`src/rtl/sd_unmux2.sv`:
```
// sd_unmux2: reassembles two consecutive half-width tokens into one full token.
//
// The first accepted half is held. The second accepted half is combined with it
// into a registered output token. Halves are combined MSB-half/LSB-half
// (adj_bits=0) or bit-interleaved (adj_bits=1).
//
// Parameters
//   width    full output token width in bits (even, >= 2)
//   adj_bits 1 = interleave halves bitwise, 0 = first half in the MSBs
//
// Ports
//   clk     clock, rising edge
//   reset   synchronous, active-high reset
//   c_srdy  half-token valid from upstream
//   c_drdy  half-token accepted when c_srdy & c_drdy
//   c_data  half-token data, first half then second half
//   p_srdy  reassembled token valid (registered)
//   p_drdy  downstream ready; transfer on p_srdy & p_drdy
//   p_data  reassembled token (registered)
module sd_unmux2 #(
    parameter int unsigned width    = 8,
    parameter int unsigned adj_bits = 1
) (
    input  logic                 clk,
    input  logic                 reset,
    input  logic                 c_srdy,
    output logic                 c_drdy,
    input  logic [width/2-1:0]   c_data,
    output logic                 p_srdy,
    input  logic                 p_drdy,
    output logic [width-1:0]     p_data
);

    localparam int unsigned half_w = width / 2;

    localparam logic [0:0] s_first  = 1'b0;
    localparam logic [0:0] s_second = 1'b1;

    logic [0:0]        state;
    logic [0:0]        state_nxt;
    logic [half_w-1:0] hold;
    logic [half_w-1:0] hold_nxt;
    logic [width-1:0]  p_data_nxt;
    logic              p_srdy_nxt;
    logic [width-1:0]  combined;
    logic              accept;

    // Full token formed from the held first half and the incoming second half.
    if (adj_bits == 0) begin : g_split
        assign combined = {hold, c_data};
    end else begin : g_interleave
        for (genvar i = 0; i < int'(half_w); i++) begin : g_bit
            assign combined[2*i+1] = hold[i];
            assign combined[2*i]   = c_data[i];
        end
    end

    // Next-state, handshake and datapath decode.
    always_comb begin
        state_nxt  = state;
        hold_nxt   = hold;
        p_data_nxt = p_data;
        p_srdy_nxt = p_srdy;
        c_drdy     = 1'b1;
        accept     = 1'b0;

        // Only the second half needs room in the output register; the
        // first half goes into the hold register and is never blocked.
        if (state == s_second) begin
            c_drdy = !p_srdy || p_drdy;
        end
        accept = c_srdy && c_drdy;

        if (p_srdy && p_drdy) begin
            p_srdy_nxt = 1'b0;
        end

        case (state)
            s_first: begin
                if (accept) begin
                    hold_nxt  = c_data;
                    state_nxt = s_second;
                end
            end
            s_second: begin
                // A load on the same edge as a transfer keeps p_srdy high.
                if (accept) begin
                    p_data_nxt = combined;
                    p_srdy_nxt = 1'b1;
                    state_nxt  = s_first;
                end
            end
            default: begin
                state_nxt = s_first;
            end
        endcase
    end

    // State, hold and output registers.
    always_ff @(posedge clk) begin
        if (reset) begin
            state  <= s_first;
            hold   <= '0;
            p_data <= '0;
            p_srdy <= 1'b0;
        end else begin
            state  <= state_nxt;
            hold   <= hold_nxt;
            p_data <= p_data_nxt;
            p_srdy <= p_srdy_nxt;
        end
    end

endmodule

```
`config.mk`:
```
export PLATFORM = asap7
export DESIGN_NAME = sd_unmux2
export DESIGN_NICKNAME = d
export VERILOG_FILES = /design/src/rtl/sd_unmux2.sv
export SDC_FILE = /design/constraint.sdc
export NUM_CORES = 1
export LEC_CHECK = 0
export BUFFER_PORTS_ARGS = -buffer_cell BUFx2_ASAP7_75t_R
export CELL_PAD_IN_SITES_DETAIL_PLACEMENT = 0
export CELL_PAD_IN_SITES_GLOBAL_PLACEMENT = 1
export CORE_MARGIN = 2.5
export CORE_UTILIZATION = 30
export CORNER = WC
export DETAILED_ROUTE_END_ITERATION = 16
export PLACE_DENSITY_LB_ADDON = 0.1
export SYNTH_ARGS = -nofsm -noshare
export SYNTH_HDL_FRONTEND = slang
export SYNTH_SLANG_ARGS = --single-unit
```
`constraint.sdc`:
```
# times in ps, capacitances in fF
create_clock -name clk -period 385 [get_ports clk]
set_clock_uncertainty 10 [all_clocks]
set_input_delay 38.5 -clock clk [delete_from_list [all_inputs] [get_ports clk]]
set_output_delay 38.5 -clock clk [all_outputs]
set_load 5 [all_outputs]
```
==> results.ini, run 1 <==
[detailed_routing]
drtIter0Drc=12
wl_m4_um=21
totalWireLength_um=196
wl_m3_um=79
ant_nets=0
wl_per_cell_um=1.593
drcViolationCount=0
vias=599
topRoutingLayerUsed=M5
vias_per_cell=4.870
firstDrtPassIters=2
wl_m2_um=80

[sta]
holdWs_ps=0.7726
min_period_over_period_pct=85.82
tightest_slew_ps=124.1
fmax_ghz=3.027
final-setup-viol-count=0
hold_violations=0
drv_slew=0
rsz0062_at_grt=false
relSlewSlack_pct=61.21
period_minus_slack_ps=330.4
finalSetupTns_ps=0

[worst_setup_path]
path_max_fanout=7
cp.arrival_ps=282
cp-start-kind=flip-flop
cp.required_ps=337
cp-startpoint=state
max_stage_delay_ps=118
crit_slowest_cell=DFFHQNx1
crit_type=flip-flop to output port
rr_worst_depth=3
rr_startpoint=state
path_cells=OR3x1, BUFx2
cp-end-kind=output port

[power]
clock_power_share_pct=24.6
powerDensity_nw_per_um2=6307
switching_share_pct=28.54
p_leak_nw=120.9
p_sw_mw=0.01969
internal_power_mw=0.04916
peakVddDrop_mv=2.091
p_seq_share_pct=55.7
power_frac_comb_pct=19.8

[logic_synthesis]
ys_ff_latch=14
syn_area_um2=9.929
synth_cells=76
ys_warn_count=1
seq_area_frac_synth_pct=41.12
synth_fp_nets=84
avgSynthCellArea_um2=0.1306
synthDistinctLibCells=14

[clock_network]
cts_sinks=14
cts_tree=built
cts-root-buf=BUFx2
numCtsBuffers=3
insertion_delay_ps=62
ctsResizeCount=0
clkSlewWorstSetupHoldPaths_ps=39
htree_levels=1
cts_buffer_depth=2
cts_setup_buffers=0

[outcome]
status=completed

[layout]
layout-drive-gt1-share_pct=46.99
diodes=0
mostFrequentLayoutCell=BUFx2
layout.nets=93
layout_common_cells=BUFx2, INVx1, DFFHQNx1, OA211x2, OR4x1
area_delta_synth_final_pct=10.13

[global_routing]
grt_max_degree=14
track_usage_pct=2.082
overflow=0
grt_pass1_wl_um=287
grt_pass1_vias=559

[worst_hold_path]
worstHoldPathCells=3
min_path_type=input pin to flip-flop
min_from=reset

[die]
die_w_um=10.75
die_area_um2=115.6
core_um2=30.62
ios=18
rows=20
die_h_um=10.75
initial_core_util_pct=32.43

[placed_design]
place_hpwl_um=146.2
globalplace.congestion=0.4435
port_buffers=17

[flow_run]
drv_cap=0

[critical path, delay by kind of cell, from the launching register on]
| family | cells | cell delay (ps) |
|---|---|---|
| buffers and inverters | 1 | 44 |
| DFF | 1 | 118 |
| and+or+nand+nor | 1 | 57 |
[synth_stat cells]
cell type / number / share of area [%]
AOI211x1: 1 / 1.8
BUFx3: 1 / 0.88
NAND2x1: 5 / 4.4
OR4x1: 8 / 8.2
OR3x1: 1 / 0.88
OA211x2: 13 / 15
BUFx6f: 9 / 13
BUFx2: 5 / 3.7
INVx2: 2 / 1.2
DFFHQNx1: 14 / 41
INVx1: 14 / 6.2
AO21x1: 1 / 0.88
NOR2x2: 1 / 1.5
AND2x2: 1 / 0.88
[area by class of cell]
| type | count | area [um^2] |
|---|---|---|
| clock buffer | 3 | 0.2187 |
| fill | 162 | 19.68 |
| inverter | 16 | 0.7290 |
| multi-input combinational | 31 | 3.353 |
| sequential | 14 | 4.082 |
| tap | 40 | 1.166 |
| timing repair buffer | 19 | 1.385 |
[repair_timing]
item	CTS	global route
setup endpoints to repair	0	0
hold buffers	1	0
endpoints found under the hold margin	1	0
[worst paths after layout]
kind	endpoint	slack [ps]
max	c_drdy	55
min	state	0.8
max reg2reg	p_data[7]	85
min reg2reg	p_data[5]	104
[flip-flops by register name, indices dropped and copies added (netlist names)]
name	flops
hold	4
p_data	8
p_srdy	1
state	1
[routing by layer]
layer / global-route usage [%] / vias up
M7: 0 / -
M6: 0 / 0
M5: 1.435 / 0
M4: 1.632 / 12
M3: 3.396 / 34
M2: 3.956 / 296
M1: - / 257
[cells by family (layout without fill, tap and decap cells)]
| kind of cell | count (synthesis) | in the layout | share of synthesized area, % |
|---|---|---|---|
| buf+inv | 31 | 38 | 25.11 |
| simple gates | 16 | 16 | 15.86 |
| compound gates | 15 | 15 | 17.91 |
| flops | 14 | 14 | 41.12 |
[through the flow]
stage	instance area, um^2	power [mW]	std cells	utilization (%)	setup slack, ps
global route	10.94	0.07124	123	35.71	41.92
CTS	10.94	0.06946	123	35.71	50.77
finish	10.94	0.06897	123	35.71	54.60
floorplan	9.929	0.05381	76	-	92.94
detailed placement	10.64	0.05342	119	34.76	89.01
global placement	10.64	0.05349	119	34.76	89.22
[power groups by stage]
stage | clock (mW) | combinational (mW) | sequential [mW]
floorplan | 0 | 0.0144 | 0.0394
detailed placement | 0 | 0.0137 | 0.0397
CTS | 0.0172 | 0.0139 | 0.0384
global placement | 0 | 0.0138 | 0.0397
finish | 0.0169 | 0.0136 | 0.0384
global route | 0.0183 | 0.0144 | 0.0385
(Power assumes the default switching activity.)
==> inputs of run 2 (changes only) <==
--- a/config.mk
+++ b/config.mk
@@ -9,7 +9,7 @@
 export CELL_PAD_IN_SITES_DETAIL_PLACEMENT = 0
 export CELL_PAD_IN_SITES_GLOBAL_PLACEMENT = 1
 export CORE_MARGIN = 2.5
-export CORE_UTILIZATION = 30
+export CORE_UTILIZATION = 40
 export CORNER = WC
 export DETAILED_ROUTE_END_ITERATION = 16
 export PLACE_DENSITY_LB_ADDON = 0.1
==> run 2 against run 1 <==
Sequential power about the same; largest cell class unchanged; critical endpoint unchanged; design area decreased by 0.93%; clock power decreased by 4%; clock-buffer cell count unchanged; sequential cell count unchanged; global-route usage increased by 0.24 points; critical path depth unchanged; combinational power about the same.
==> results.ini, run 2 (synthesis results as in run 1) <==
[worst_setup_path]
rr_startpoint=state  ; unchanged
critPathTopFamily=flip-flops  ; unchanged
cp-end-kind=output port  ; unchanged
crit_type=flip-flop to output port  ; unchanged
rrSetupSlack_ps=87  ; was 85 ps
cp.arrival_ps=278  ; was 282 ps
crit_slowest_cell=DFFHQNx1  ; unchanged
cp.required_ps=337  ; about the same
cp_num_buf_inv=1  ; unchanged
path_max_fanout=7  ; unchanged
rr_endpoint=p_data[2]  ; was p_data[7]
rr_worst_depth=3  ; unchanged
path_cells=OR3x1, BUFx2  ; unchanged
cp-start-kind=flip-flop  ; unchanged
max_stage_delay_ps=117  ; was 118 ps

[layout]
diodes=0  ; unchanged
area_delta_synth_final_pct=9.104  ; was 10.13%
fill_cells=119  ; was 162
layout.nets=94  ; was 93
mostFrequentLayoutCell=BUFx2  ; unchanged
regMostFlops=p_data  ; unchanged
layout-drive-gt1-share_pct=47.62  ; was 46.99%
largestRegisters=p_data: 8 flops, hold: 4 flops  ; unchanged
largest_reg_flops=8  ; unchanged
layout_common_cells=BUFx2, INVx1, DFFHQNx1, OA211x2, OR4x1  ; unchanged

[sta]
holdWs_ps=15.23  ; was 0.7726 ps
fmax_ghz=3.060  ; was 3.027 GHz
finalSetupTns_ps=0  ; unchanged
hold_violations=0  ; unchanged
setup_ws_ps=58.18  ; was 54.60 ps
period_minus_slack_ps=326.8  ; was 330.4 ps
drv_slew=0  ; unchanged
min_period_over_period_pct=84.89  ; was 85.82%
relSlewSlack_pct=63.66  ; was 61.21%
rsz0062_at_grt=false  ; unchanged
tightest_slew_ps=116.3  ; was 124.1 ps
final-setup-viol-count=0  ; unchanged

[global_routing]
grt_pass1_wl_um=281  ; was 287 um
overflow=0  ; unchanged
track_usage_pct=2.318  ; was 2.082%
grt_pass1_vias=600  ; was 559
grt_max_degree=14  ; unchanged

[worst_hold_path]
hold_end=hold[1]  ; was state
worstHoldPathCells=2  ; was 3
min_from=c_data[1]  ; was reset
min_path_type=input pin to flip-flop  ; unchanged

[power]
p_leak_nw=121.8  ; was 120.9 nW
peakVddDrop_mv=1.662  ; was 2.091 mV
powerDensity_nw_per_um2=6301  ; was 6307 nW/um^2

[detailed_routing]
wl_m3_um=74  ; was 79 um
drcViolationCount=0  ; unchanged
wl_m4_um=20  ; was 21 um
wl_m2_um=64  ; was 80 um
firstDrtPassIters=4  ; was 2
totalWireLength_um=177  ; was 196 um
drtIter0Drc=7  ; was 12
vias=608  ; was 599
vias_per_cell=5.153  ; was 4.870
ant_nets=0  ; unchanged
wl_per_cell_um=1.500  ; was 1.593 um

[placed_design]
place_hpwl_um=136  ; was 146.2 um
globalplace.congestion=0.4640  ; was 0.4435
post-place-ws_ps=90.80  ; was 89.01 ps
port_buffers=17  ; unchanged

[die]
rows=17  ; was 20
die_h_um=9.982  ; was 10.75 um
initial_core_util_pct=44.02  ; was 32.43%
die_w_um=9.982  ; was 10.75 um
core_um2=22.56  ; was 30.62 um^2
die_area_um2=99.64  ; was 115.6 um^2
ios=18  ; unchanged

[clock_network]
cts_tree=built  ; unchanged
numCtsBuffers=3  ; unchanged
clkSlewWorstSetupHoldPaths_ps=37  ; was 39 ps
htree_levels=1  ; unchanged
cts_buffer_depth=2  ; unchanged
cts-root-buf=BUFx2  ; unchanged
cts_sinks=14  ; unchanged
insertion_delay_ps=61  ; was 62 ps
cts_setup_buffers=0  ; unchanged

[flow_run]
drv_cap=0  ; unchanged

[outcome]
status=completed  ; unchanged

run 2: worst max-delay path by stage:
stage                start        end  cells after the start
finish               state     c_drdy                      2
CTS                  state     c_drdy                      2
global placement     state  p_data[7]                      3
floorplan           p_srdy  p_data[0]                      4
global route         state     c_drdy                      2
detailed placement   state  p_data[7]                      3
run 2: layout make-up:
class	count	area [um^2]	share of cell area, %
sequential	14	4.082	37.69
multi-input combinational	31	3.353	30.96
timing repair buffer	20	1.458	13.46
tap	34	0.9914	9.152
inverter	16	0.7290	6.729
clock buffer	3	0.2187	2.019
run 2: timing repair:
item,CTS,global route
resized for setup,0,0
hold buffers,2,0
hold endpoints to repair,1,0
run 2: layer usage:
layer  up-vias  track usage [%]
M1         259                -
M2         294            4.531
M3          34            3.640
M4          19            1.543
M5           2            1.888
M6           0                0
M7           -                0
run 2: power by group:
group / switching (mW) / internal (mW)
combinational: 0.00748 / 0.00607
sequential: 0.00148 / 0.0370
clock: 0.00988 / 0.00627
total: 0.0188 / 0.0493
run 2: metrics by stage:
step | total power, mW | utilization (%) | cell area [um^2] | cells
after floorplan | 0.05381 | - | 9.929 | 76
after global placement | 0.05336 | 46.41 | 10.47 | 113
after detailed placement | 0.05330 | 46.41 | 10.47 | 113
after CTS | 0.06909 | 48.03 | 10.83 | 118
after global routing | 0.07089 | 48.03 | 10.83 | 118
final | 0.06826 | 48.03 | 10.83 | 118
==> inputs of run 3 (changes only) <==
--- a/config.mk
+++ b/config.mk
@@ -5,11 +5,12 @@
 export SDC_FILE = /design/constraint.sdc
 export NUM_CORES = 1
 export LEC_CHECK = 0
+export ABC_AREA = 1
 export BUFFER_PORTS_ARGS = -buffer_cell BUFx2_ASAP7_75t_R
 export CELL_PAD_IN_SITES_DETAIL_PLACEMENT = 0
 export CELL_PAD_IN_SITES_GLOBAL_PLACEMENT = 1
 export CORE_MARGIN = 2.5
-export CORE_UTILIZATION = 40
+export CORE_UTILIZATION = 41
 export CORNER = WC
 export DETAILED_ROUTE_END_ITERATION = 16
 export PLACE_DENSITY_LB_ADDON = 0.1
==> constraint.sdc (replaced) <==
# times in ps, capacitances in fF
create_clock -name clk -period 315 [get_ports clk]
set_clock_uncertainty 10 [all_clocks]
set_input_delay 31.5 -clock clk [delete_from_list [all_inputs] [get_ports clk]]
set_output_delay 31.5 -clock clk [all_outputs]
set_load 5 [all_outputs]
==> run 3 against run 2 <==
Wire length is 4.5% higher; clock power is 62% higher; worst setup slack worse by 35 ps; sequential power is 18% higher; design area is 20% higher; critical endpoint is now p_data[2].
==> results.ini, run 3 <==
[clock_network]
htree_levels=1  ; unchanged
cts-root-buf=BUFx2  ; unchanged
cts_tree=built  ; unchanged
numCtsBuffers=3  ; unchanged
insertion_delay_ps=63  ; was 61 ps
ctsResizeCount=0  ; unchanged
cts_buffer_depth=2  ; unchanged
cts_sinks=14  ; unchanged
clkSlewWorstSetupHoldPaths_ps=43  ; was 37 ps

[detailed_routing]
vias=643  ; was 608
wl_per_cell_um=1.402  ; was 1.500 um
wl_m4_um=17  ; was 20 um
drtIter0Drc=9  ; was 7
wl_m2_um=76  ; was 64 um
ant_nets=0  ; unchanged
vias_per_cell=4.871  ; was 5.153
firstDrtPassIters=2  ; was 4
wl_m3_um=78  ; was 74 um
totalWireLength_um=185  ; was 177 um
drcViolationCount=0  ; unchanged

[power]
peakVddDrop_mv=3.053  ; was 1.662 mV
p_leak_nw=148.6  ; was 121.8 nW
powerDensity_nw_per_um2=6781  ; was 6301 nW/um^2

[logic_synthesis]
avgSynthCellArea_um2=0.1393  ; was 0.1306 um^2
ys_ff_latch=14  ; unchanged
syn_area_um2=10.03  ; was 9.929 um^2
synth.top_cell.area_share_pct=40.70  ; was 41.12%
ys_warn_count=1  ; unchanged
synth_cells=72  ; was 76
synthArstFlopShare_pct=0  ; unchanged
synth.top_cells.by_area=DFFHQNx1, AOI21x1, NAND3x1  ; was DFFHQNx1, OA211x2, BUFx6f
ys_top_cells_by_count=AOI21x1, DFFHQNx1, INVx1  ; was DFFHQNx1, INVx1, OA211x2
synth_fp_nets=80  ; was 84
seq_area_frac_synth_pct=40.70  ; was 41.12%
synth_largest_area_cell=DFFHQNx1  ; unchanged
synthDistinctLibCells=13  ; was 14
synth_ff_type=DFFHQNx1  ; unchanged

[worst_setup_path]
cp-startpoint=p_srdy  ; was state
crit_type=flip-flop to flip-flop  ; was flip-flop to output port
rr_startpoint=p_srdy  ; was state
cp-start-kind=flip-flop  ; unchanged
path_max_fanout=5  ; was 7
rrSetupSlack_ps=23  ; was 87 ps
cp-end-kind=flip-flop  ; was output port
cp.arrival_ps=327  ; was 278 ps
cp.required_ps=350  ; was 337 ps

[die]
core_um2=22.31  ; was 22.56 um^2
die_area_um2=98.92  ; was 99.64 um^2
die_w_um=9.946  ; was 9.982 um
rows=17  ; unchanged
ios=18  ; unchanged
initial_core_util_pct=44.97  ; was 44.02%
die_h_um=9.946  ; was 9.982 um

[placed_design]
place_hpwl_um=142.8  ; was 136 um
globalplace.congestion=0.4525  ; was 0.4640
port_buffers=17  ; unchanged

[layout]
layout.nets=107  ; was 94
mostFrequentLayoutCell=BUFx2  ; unchanged
regMostFlops=p_data  ; unchanged
area_delta_synth_final_pct=29.65  ; was 9.104%
largest_reg_flops=8  ; unchanged
final_util_pct=58.30  ; was 48.03%
diodes=0  ; unchanged
layout_common_cells=BUFx2, INVx1, AOI21x1, DFFHQNx1  ; was BUFx2, INVx1, DFFHQNx1, OA211x2, OR4x1
layout-drive-gt1-share_pct=37.76  ; was 47.62%
largestRegisters=p_data: 8 flops, hold: 4 flops  ; unchanged

[global_routing]
track_usage_pct=2.493  ; was 2.318%
grt_pass1_vias=684  ; was 600
grt_pass1_wl_um=314  ; was 281 um
grt_max_degree=15  ; was 14
overflow=0  ; unchanged

[sta]
min_period_over_period_pct=92.70
drv_slew=0  ; unchanged
hold_violations=0  ; unchanged
final-setup-viol-count=0  ; unchanged
finalSetupTns_ps=0  ; unchanged
period_minus_slack_ps=292.0
relSlewSlack_pct=58.83  ; was 63.66%
fmax_ghz=3.425
tightest_slew_ps=131.8  ; was 116.3 ps
rsz0062_at_grt=false  ; unchanged

[worst_hold_path]
min_path_type=input pin to flip-flop  ; unchanged
min_from=reset  ; was c_data[1]

[flow_run]
drv_cap=0  ; unchanged

[outcome]
status=completed  ; unchanged

[run 3: cell types whose count changed after synthesis, moves of 8 or more]
cell / change
AOI21x1: +14
OR4x1: -8
OAI21x1: +8
OA211x2: -13
BUFx6f: -9
NAND3x1: +8
[run 3: logic make-up (layout without fill, tap and decap cells)]
family,Yosys count,in the layout,share of synthesized area (%)
buffers and inverters,18,44,9.884
DFF,14,14,40.70
AOI/OAI and AO/OA,27,27,30.52
and+or+nand+nor,13,13,18.90
[run 3: timing repair]
| item | in CTS | in global routing |
|---|---|---|
| setup endpoints to repair | 1 | 0 |
| setup buffers | 3 | 0 |
| hold endpoints to repair | 8 | 0 |
| hold buffers | 4 | 0 |
[run 3: critical path: stages, from the launching register on]
cell and delay [ps]:
DFFHQNx1 100, NOR2x2 24, BUFx2 58, BUFx6f 44, OAI21x1 17, AOI21x1 19
[run 3: layout make-up]
type | count | area, um^2
fillers | 139 | 9.302
multi-input cells | 40 | 4.957
flip-flops and latches | 14 | 4.082
repair buffers | 24 | 1.823
well taps | 34 | 0.9914
inverters | 16 | 0.8165
clock buffers | 4 | 0.3353
[run 3: power breakdown]
part           internal [mW]  switching [mW]  leakage, nW
clock                 0.0121          0.0141         4.71
combinational        0.00615          0.0104          106
sequential            0.0440         0.00121         37.4
[run 3: path summary, 6_finish.rpt]
check              endpoint  depth (start not counted)
setup / recovery  p_data[2]                          5
setup reg to reg  p_data[2]                          5
hold reg to reg   p_data[1]                          3
hold / removal    p_data[2]                          2
[run 3: per-layer routing]
metal	part of all wire [%]	track usage (%)
M3	42	4.242
M4	9.2	1.512
M7	0	0
M5	7.0	1.198
M2	41	5.343
M6	0	0
[run 3: metrics by stage]
step / hold WS, ps / cells / cell area (um^2) / setup WS, ps / total power, mW
2_1_floorplan: 38.64 / 72 / 10.03 / 57.03 / 0.05920
3_3_place_gp: 68.37 / 121 / 12.09 / 44.61 / 0.06258
3_5_place_dp: 68.64 / 121 / 12.09 / 44.63 / 0.06265
4_1_cts: 11.23 / 132 / 13.01 / 21.12 / 0.08875
5_1_grt: 10.98 / 132 / 13.01 / 12.11 / 0.09092
6_report: 11.59 / 132 / 13.01 / 23.00 / 0.08819
